$ cat config.mk
export PLATFORM = ihp-sg13g2
export DESIGN_NAME = por_reset_sequencer
export DESIGN_NICKNAME = d
export VERILOG_FILES = /design/src/rtl/por_reset_sequencer.sv
export SDC_FILE = /design/constraint.sdc
export NUM_CORES = 1
export LEC_CHECK = 0
export BUFFER_PORTS_ARGS = -buffer_cell sg13g2_buf_2
export CELL_PAD_IN_SITES_DETAIL_PLACEMENT = 0
export CELL_PAD_IN_SITES_GLOBAL_PLACEMENT = 1
export CORE_MARGIN = 17
export CORE_UTILIZATION = 49
export DETAILED_ROUTE_END_ITERATION = 10
export PLACE_DENSITY_LB_ADDON = 0.1
export SLEW_MARGIN = 20
export SYNTH_ARGS = -nofsm -noshare
export SYNTH_HDL_FRONTEND = slang
export SYNTH_SLANG_ARGS = --single-unit
$ cat constraint.sdc
create_clock -name CLK_I -period 1.4 [get_ports CLK_I]
set_input_delay 0.14 -clock CLK_I [delete_from_list [all_inputs] [get_ports CLK_I]]
set_output_delay 0.14 -clock CLK_I [all_outputs]
set_load 0.01 [all_outputs]
$ cat src/rtl/por_reset_sequencer.sv
// Power-on reset sequencer: synchronises and debounces the raw POR flag, then
// releases NUM_CH reset domains in order; also handles software warm reset.
module por_reset_sequencer #(
  parameter int NUM_CH      = 4,
  parameter int SYNC_STAGES = 2,
  parameter int FILT_CYC    = 8,
  parameter int STAGE_DLY   = 16,
  parameter int SW_HOLD_CYC = 32
) (
  input  logic              CLK_I,
  input  logic              RST_I,
  input  logic              POR_N_I,
  input  logic              SW_RST_REQ_I,
  input  logic              CAUSE_CLR_I,
  output logic [NUM_CH-1:0] RST_N_O,
  output logic              READY_O,
  output logic [1:0]        CAUSE_O,
  output logic [2:0]        STATE_O
);
  localparam int FW = (FILT_CYC > 1) ? $clog2(FILT_CYC) : 1;
  localparam int DW = (STAGE_DLY > 1) ? $clog2(STAGE_DLY) : 1;
  localparam int HW = (SW_HOLD_CYC > 1) ? $clog2(SW_HOLD_CYC) : 1;
  localparam int IW = (NUM_CH > 1) ? $clog2(NUM_CH) : 1;

  localparam logic [FW-1:0] FILT_LAST = FW'(FILT_CYC - 1);
  localparam logic [DW-1:0] DLY_LAST  = DW'(STAGE_DLY - 1);
  localparam logic [HW-1:0] HOLD_LAST = HW'(SW_HOLD_CYC - 1);
  localparam logic [IW-1:0] IDX_LAST  = IW'(NUM_CH - 1);

  typedef enum logic [2:0] {
    ASSERT  = 3'd0,
    FILTER  = 3'd1,
    RELEASE = 3'd2,
    RUN     = 3'd3,
    SWHOLD  = 3'd4
  } state_t;

  state_t                 state;
  logic [SYNC_STAGES-1:0] sync;
  logic                   por_s;
  logic [1:0]             cause_set;
  logic [FW-1:0]          fcnt;
  logic [DW-1:0]          dcnt;
  logic [HW-1:0]          hcnt;
  logic [IW-1:0]          idx;
  logic [NUM_CH-1:0]      rst_n;
  logic                   ready;
  logic [1:0]             cause;

  always_ff @(posedge CLK_I or posedge RST_I) begin
    if (RST_I) sync <= '0;
    else       sync <= {sync[SYNC_STAGES-2:0], POR_N_I};
  end

  assign por_s = sync[SYNC_STAGES-1];

  // A power loss outranks a software request raised in the same cycle.
  always_comb begin
    cause_set    = 2'b00;
    cause_set[0] = !por_s && (state inside {RELEASE, RUN, SWHOLD});
    cause_set[1] = por_s && (state == RUN) && SW_RST_REQ_I;
  end

  always_ff @(posedge CLK_I or posedge RST_I) begin
    if (RST_I) begin
      state <= ASSERT;
      rst_n <= '0;
      ready <= 1'b0;
      cause <= 2'b01;
      fcnt  <= '0;
      dcnt  <= '0;
      hcnt  <= '0;
      idx   <= '0;
    end else begin
      cause <= (cause & ~{2{CAUSE_CLR_I}}) | cause_set;
      case (state)
        ASSERT: begin
          rst_n <= '0;
          ready <= 1'b0;
          fcnt  <= '0;
          if (por_s) state <= FILTER;
        end
        FILTER: begin
          if (!por_s) begin
            state <= ASSERT;
            fcnt  <= '0;
          end else if (fcnt == FILT_LAST) begin
            state <= RELEASE;
            fcnt  <= '0;
            dcnt  <= '0;
            idx   <= '0;
          end else begin
            fcnt <= fcnt + 1'b1;
          end
        end
        RELEASE: begin
          if (!por_s) begin
            state <= ASSERT;
            rst_n <= '0;
            ready <= 1'b0;
          end else if (dcnt == DLY_LAST) begin
            dcnt       <= '0;
            rst_n[idx] <= 1'b1;
            if (idx == IDX_LAST) begin
              state <= RUN;
              idx   <= '0;
            end else begin
              idx <= idx + 1'b1;
            end
          end else begin
            dcnt <= dcnt + 1'b1;
          end
        end
        RUN: begin
          if (!por_s) begin
            state <= ASSERT;
            rst_n <= '0;
            ready <= 1'b0;
          end else if (SW_RST_REQ_I) begin
            state <= SWHOLD;
            rst_n <= '0;
            ready <= 1'b0;
            hcnt  <= '0;
          end else begin
            ready <= 1'b1;
          end
        end
        SWHOLD: begin
          if (!por_s) begin
            state <= ASSERT;
          end else if (hcnt == HOLD_LAST) begin
            state <= RELEASE;
            hcnt  <= '0;
            dcnt  <= '0;
            idx   <= '0;
          end else begin
            hcnt <= hcnt + 1'b1;
          end
        end
        default: begin
          state <= ASSERT;
          rst_n <= '0;
          ready <= 1'b0;
        end
      endcase
    end
  end

  assign RST_N_O = rst_n;
  assign READY_O = ready;
  assign CAUSE_O = cause;
  assign STATE_O = state;

endmodule

# Word-level counts from Yosys, hierarchy flattened
# Cells that the tools add are included.
# totals
register_bits,26
in_bits,5
word_cells,105
# classes
n_addsub,4
magnitude_cmp,2
eq_ne,23
mux,45
bitwise,5
n_reduce_logical,17
# ops
op,count
$mux 4,10
$mux 3,12
$pmux 4 s3,2
$mux 5,4
$ne 2x2->1 const B,8
$pmux 3 s5,1
$mux 2,7
$reduce_and 6->1,2
$pmux 5 s2,1
$ne 3x2->1 const B,3
$reduce_and 7->1,1
$eq 3x2->1 const B,2
$eq 3x3->1 const B,2
$ne 3x3->1 const B,2
$pmux 2 s3,1
$pmux 3 s2,1
$reduce_bool 3->1,2
$add 5x1->5 const B,1
$eq 5x5->1 const B,1
$add 4x1->4 const B,1
$eq 4x4->1 const B,1
$logic_and 1x1->1,4
$mux 1,4
$ne 2x1->1 const B,2
20 further kinds,21

# Longest topological paths before layout
# Gate-level depths: netlist (run 1).
# depth
ltp_word,8
ltp_mapped,5

# Least setup slack after synthesis (run 1)
# OpenSTA, ideal clock, no wires.
# synth_path
kind,register to register
start,register dcnt[0]
end,"register state[1], in the netlist STATE_O[1]"
arrival_time_ns,0.860
setup_slack_ns,0.416
stages_incl_launch_ff,5
path_buffers,0
period_less_slack_ns,0.984
cell_sequence,dfrbpq_1 nand4_1 or2_1 a22oi_1 mux2_1
# synth_via
elab_chain_len,3
# synth_lines
item,line,source
start: declaration,43,logic [DW-1:0] dcnt;
start signal: assignment,111,dcnt <= dcnt + 1'b1;
$eq 4x4->1,101,end else if (dcnt == DLY_LAST) begin
$ne 3x2->1 (no line),-,
$reduce_and 6->1 (no line),-,
end signal: assignment,98,state <= ASSERT;
end signal: assignment,105,state <= RUN;
end signal: assignment,116,state <= ASSERT;
end: declaration,38,state_t state;
# No other way between the ends.
# A chain may end at the register's enable or synchronous reset.

# Worst setup path after layout (run 1)
# Same ends and word-level chain as after synthesis.

==> impl_results.md, run 1 <==
- Class of the worst hold path: in2reg
- Routed Antenna Nets: 0
- Initial Util: 0.5254
- WS Path Type: reg2reg
- Overall Global Routing Usage: 0.06007
- Yosys reg bits: 26
- Hold Crit Depth: 1
- Vias in the first global route: 1235
- Reg power frac: 0.675
- WL Metal2: 2393 µm
- Required time worst endpoint: 1.48 ns
- CP startpoint kind: register
- Storage element area: 1274 µm²
- CTS max path bufs: 2
- Final hold viol count: 0
- Combinational share of power: 0.132
- RSZ-0062 raised after global routing: no
- Fin crit period: 1.178 ns
- Antenna violations before repair: 0
- Final Max Tran Viols: 0
- Top post-synthesis cells by area: dfrbpq_1 50%, o21ai_1 6.4%, nand2_1 5.4%
- Metal4 WL: 88 µm
- Tap Cells: 0
- Die Area: 11280 µm²
- Wire length of the first global-routing pass: 7365 µm
- PD cells: 551.9 nW/µm²
- Peak Freq: 848.7 MHz
- Routed WL per cell: 22.53 µm
- Pin count of the biggest net entering global routing: 9
- Worst-path maximum fanout: 7
- Avg Cell Area, Syn: 15.13 µm²
- Final Routed Wirelength: 4415 µm
- Lkg Pwr: 136.7 nW
- Clock network power share: 0.193
- GP Congestion: 0.4542
- Crit path DAT: 1.26 ns
- Number of fill cells: 297
- Multi-input gate area: 1145 µm²
- Cell Rows: 18
- Switching share of power: 0.2004
- Synth area leader: dfrbpq_1
- CP max-delay cell: nand4_1
- Final setup fails: 0
- Register-to-Register Path Depth: 4
- Max-fanout violation count: 0
- Die height: 106.2 µm
- Area post-placement: 2705 µm²
- Max-cap violations: 0
- Grt ovf: 0
- Clock Skews: 0.003597 ns
- Pre-Repair DR Iteration Count: 4
- Worst vdd ir: 0.003623 V
- PnR worst setup slack: 0.2217 ns
- Ratio of cells with drive above 1 in the final layout: 0.1020
- Setup Buffers After CTS: 0
- Vias/cell: 6.372
- Syn Nets: 174
- Area Overhead vs Synth: 9.084%
- CTS buffer count: 5
- Clock slew at reported path FFs: 0.05 ns
- Final #Nets: 201
- I/O Buffers: 14
- Sequential area share after synthesis: 0.4983
- Yosys warnings: 1
- DP HPWL: 3402 µm
- Clk root buf: buf_4
- Design Area, Final: 2789 µm²
- Count of different cell masters after synthesis: 25
- Worst-margin pin slew: 0.2683 ns
- Mapped Cells: 169
- Syn Std Cell Area: 2556 µm²
- Yosys top cell area share: 0.4983
- Detailed Route Iter0 Violations: 102
- H-tree levels: 2
- CTS tree: built
- Metal3 wire length: 1933 µm
- Clock sink count: 26
- Pre-CTS setup slack: 0.2531 ns
- PostCTS Resize Cnt: 0
- Die W: 106.2 µm
- Max stage delay on crit path: 0.28 ns
- Setup_tns: 0 ns
- Worst hold slack: 0.02374 ns
- N_diodes: 0
- Rel. slew slack: 0.8930
- Hold-fix buffers, CTS: 0
- Cell internal pwr: 1.231 mW
- Fin util: 0.5731
- Status: complete, no violations
- Critical path capture point type: register
- Via count: 1249
- Crit-path cells: nand4_1 > or2_1 > a22oi_1 > mux2_1
- Core Box Area: 4866 µm²
- Worst-Skew Late Latency: 0.20 ns
- Number of top-level pins: 15
- Final period util: 0.8417
- Remaining DRCs: 0
- Net Sw Power: 0.3084 mW
power by group through the flow:
stage	combinational [mW]	clock [mW]	sequential, mW
after global placement	0.197	0	1.05
after detailed placement	0.203	0	1.05
after floorplan	0.127	0	1.06
after global routing	0.227	0.329	1.04
final	0.203	0.296	1.04
after CTS	0.204	0.302	1.04
cell usage after synthesis:
library cell   n
a22oi_1        7
nand2b_1       5
a21o_1         1
a21oi_1       12
mux2_1         2
and3_1         4
nand4_1        5
nand3b_1       1
or2_2          1
or2_1          2
inv_1         16
and2_1         6
nor4_1         2
and4_1         1
nand2_1       19
nor2_1        10
nand3_1       11
xor2_1         1
buf_4          3
nor2b_1        9
o21ai_1       18
buf_1          1
nor3_1         5
or3_1          1
dfrbpq_1      26
critical path: cells and delay by family, from the launching register on:
kind / cells / cell delay (ns)
flops: 1 / 0.25
simple gates: 2 / 0.45
mux: 1 / 0.20
compound gates: 1 / 0.17
state kept, by name, indices dropped and copies added, names as in the netlist:
name / cells
hcnt: 5
RST_N_O: 4
dcnt: 4
STATE_O: 3
fcnt: 3
CAUSE_O: 2
idx: 2
sync: 2
READY_O: 1
per-layer routing:
metal | global-route usage | part of all wire
Metal4 | 0 | 0.020
Metal2 | 0.1589 | 0.54
Metal5 | 0 | 0
Metal3 | 0.08968 | 0.44
worst paths after layout:
check                               startpoint                endpoint  slack (ns)
max                        dcnt[0]$_DFFE_PP0P_  STATE_O[1]$_DFFE_PP0P_        0.22
min                                    POR_N_I       sync[0]$_DFF_PP0_        0.02
max reg2reg                dcnt[0]$_DFFE_PP0P_  STATE_O[1]$_DFFE_PP0P_        0.22
min reg2reg                  sync[0]$_DFF_PP0_       sync[1]$_DFF_PP0_        0.20
max in group asynchronous                RST_I    CAUSE_O[1]$_DFF_PP0_        0.79
min in group asynchronous                RST_I     dcnt[3]$_DFFE_PP0P_        0.30
cell usage in the layout, fill, tap and decap left out, drive strengths merged:
master	netlist	layout
buf	4	29
dfrbpq	26	26
nand2	19	19
o21ai	18	18
inv	16	18
a21oi	12	12
nand3	11	11
nor2	10	10
nor2b	9	9
a22oi	7	7
and2	6	6
nand4	5	5
nand2b	5	5
nor3	5	5
and3	4	4
or2	3	3
mux2	2	2
nor4	2	2
and4	1	1
nand3b	1	1
or3	1	1
xor2	1	1
a21o	1	1
through the flow:
stage / power, mW / instances
final: 1.539 / 196
after global routing: 1.598 / 196
after CTS: 1.546 / 196
after global placement: 1.249 / 189
after detailed placement: 1.256 / 189
after floorplan: 1.184 / 169
area by class of cell:
cell class / instances / share of cell area
clock inverters: 2 / 0.003904
inverters: 16 / 0.03123
clock buffers: 5 / 0.02602
repair buffers: 24 / 0.07157
multi-input cells: 123 / 0.4105
flip-flops and latches: 26 / 0.4567
cells by family (layout without fill, tap and decap cells):
family / Yosys count / count (layout) / synth area share
AND/OR/NAND/NOR: 82 / 82 / 0.2868
AO/OA/AOI/OAI: 38 / 38 / 0.1411
flip-flops: 26 / 26 / 0.4983
buffers and inverters: 20 / 47 / 0.05394
multiplexers: 2 / 2 / 0.01420
XOR/XNOR: 1 / 1 / 0.005678
No activity file was read; power rests on OpenSTA's default activity.
==> inputs of run 2 (changes only) <==
--- a/config.mk
+++ b/config.mk
@@ -9,7 +9,7 @@
 export CELL_PAD_IN_SITES_DETAIL_PLACEMENT = 0
 export CELL_PAD_IN_SITES_GLOBAL_PLACEMENT = 1
 export CORE_MARGIN = 17
-export CORE_UTILIZATION = 49
+export CORE_UTILIZATION = 46
 export DETAILED_ROUTE_END_ITERATION = 10
 export PLACE_DENSITY_LB_ADDON = 0.1
 export SLEW_MARGIN = 20
==> constraint.sdc (replaced) <==
create_clock -name CLK_I -period 1.1 [get_ports CLK_I]
set_input_delay 0.11 -clock CLK_I [delete_from_list [all_inputs] [get_ports CLK_I]]
set_output_delay 0.11 -clock CLK_I [all_outputs]
set_load 0.01 [all_outputs]
==> run 2 against run 1 <==
Register-to-register slack got worse by 0.17 ns. Die area grew 4.4%. Worst hold slack improved by 0.049 ns. Design area increased by 4.6%. Core utilization fell by 2.4 points. Combinational power up 25%. Clock-buffer cell count unchanged. Largest power group unchanged. Critical endpoint is now RST_N_O[3]$_DFFE_PP0P_. Sequential share of layout area down 1.8 points.
==> impl_results.md, run 2 (synthesis results as in run 1) <==
- Max-cap violations: 0
- Area post-placement: 2778 µm²
- Fin crit period: 1.046 ns
- Final Max Tran Viols: 0
- I/O Buffers: 14
- Vias/cell: 6.252
- Die W: 108.6 µm
- Cell Rows: 19
- WS Path Type: reg2reg
- Wire length of the first global-routing pass: 7380 µm
- Routed WL per cell: 22.15 µm
- H-tree levels: 2
- Core Box Area: 5309 µm²
- Design Area, Final: 2918 µm²
- Number of top-level pins: 15
- Worst-margin pin slew: 0.2640 ns
- Worst-Skew Late Latency: 0.20 ns
- Largest Register: hcnt
- Final period util: 0.9506
- PD cells: 675.3 nW/µm²
- Antenna violations before repair: 0
- Lkg Pwr: 159.7 nW
- Fin util: 0.5496
- CP max-delay cell: nor3_1
- Tap Cells: 0
- Pre-Repair DR Iteration Count: 4
- Final hold viol count: 0
- Overall power: 1.970 mW
- Clock slew at reported path FFs: 0.05 ns
- Die Area: 11780 µm²
- Detailed Route Iter0 Violations: 79
- Vias in the first global route: 1255
- GP Congestion: 0.4552
- Routing usage on Metal3: 0.08831
- Class of the worst hold path: in2reg
- Overall Global Routing Usage: 0.05479
- Most frequent cells in the layout: 22 x dfrbpq_1, 19 x buf_1
- Commonest non-fill, non-tap cell in the layout: dfrbpq_1
- Rel. slew slack: 0.8947
- Max-fanout violation count: 0
- Crit-path cells: nand2b_1 > nor3_1 > nand3_1 > nand3_1
- Final setup fails: 0
- Routed Antenna Nets: 0
- Clock Skews: 0.004988 ns
- Via count: 1313
- DP HPWL: 3573 µm
- Peak Freq: 956.3 MHz
- Worst hold slack: 0.07251 ns
- Area Overhead vs Synth: 14.12%
- Status: complete, no violations
- CTS tree: built
- Clock sink count: 26
- Crit-path most repeated cell: nand3_1
- CP startpoint kind: register
- Pre-CTS setup slack: 0.01076 ns
- Ratio of cells with drive above 1 in the final layout: 0.1381
- Worst-path maximum fanout: 8
- Max stage delay on crit path: 0.27 ns
- Max FFs per register: 5
- Critical path capture point type: register
- N_diodes: 0
- Final Routed Wirelength: 4652 µm
- Initial Util: 0.4815
- Pin count of the biggest net entering global routing: 9
- Die height: 108.6 µm
- CTS buffer count: 5
- PnR worst setup slack: 0.05434 ns
- Grt ovf: 0
- CTS max path bufs: 2
- Final #Nets: 215
- Clk root buf: buf_4
- Gr busiest metal: Metal2
- Metal2 track demand over resource: 0.1374
- Required time worst endpoint: 1.18 ns
- Worst vdd ir: 0.005650 V
- Crit path DAT: 1.12 ns
- Remaining DRCs: 0
- RSZ-0062 raised after global routing: yes
- Metal4 Usage GRT: 0
[run 2: cell count changes in the layout (fill, tap and decap cells not counted), sizes merged]
cell / previous run / this run
buf: 29 / 42
dlygate4sd3: 0 / 1
[run 2: routing by layer]
layer	wire (µm)	vias up
Metal2	2486	593
Metal5	1	-
Metal4	115	2
Metal3	2048	31
Metal1	-	687
[run 2: worst max-delay path, delay by kind of cell, from the launching register on]
| kind | cells | cell delay, ns |
|---|---|---|
| simple gates | 4 | 0.67 |
| flops | 1 | 0.25 |
[run 2: final cells by class]
class                           instances  area (µm²)
Sequential cell                        26        1281
Multi-Input combinational cell        123        1149
Timing Repair Buffer                   38       317.5
Inverter                               16       87.09
Clock buffer                            5       72.58
Fill cell                             313        2391
Clock inverter                          2       10.89
[run 2: path summary, 6_finish.rpt]
path	start	to	slack, ns	cells past startpoint
setup reg to reg	STATE_O[2]$_DFFE_PP0P_	RST_N_O[3]$_DFFE_PP0P_	0.05	4
hold reg to reg	sync[0]$_DFF_PP0_	sync[1]$_DFF_PP0_	0.20	0
min in group asynchronous	RST_I	dcnt[2]$_DFFE_PP0P_	0.22	2
hold / removal	CAUSE_CLR_I	CAUSE_O[1]$_DFF_PP0_	0.07	2
max in group asynchronous	RST_I	RST_N_O[0]$_DFFE_PP0P_	0.58	3
setup / recovery	STATE_O[2]$_DFFE_PP0P_	RST_N_O[3]$_DFFE_PP0P_	0.05	4
[run 2: power breakdown]
group,internal (mW),switching (mW),total [mW]
clock network,0.174,0.205,0.379
registers,1.30,0.0336,1.34
logic,0.102,0.152,0.254
total,1.58,0.391,1.97
[run 2: through the flow]
step,std cells,setup TNS (ns)
detailed placement,199,0
global route,210,-0.03732
global placement,199,0
finish,210,0
CTS,207,0
floorplan,169,0
[run 2: what timing repair did]
item                                    in CTS  in global routing
setup buffers                                0                  3
gates cloned                                 0                  0
endpoints found under the setup margin       1                 12
hold endpoints to repair                     1                  0
hold buffers                                 1                  0
gates resized for setup                      1                  7
pin swaps                                    0                  5
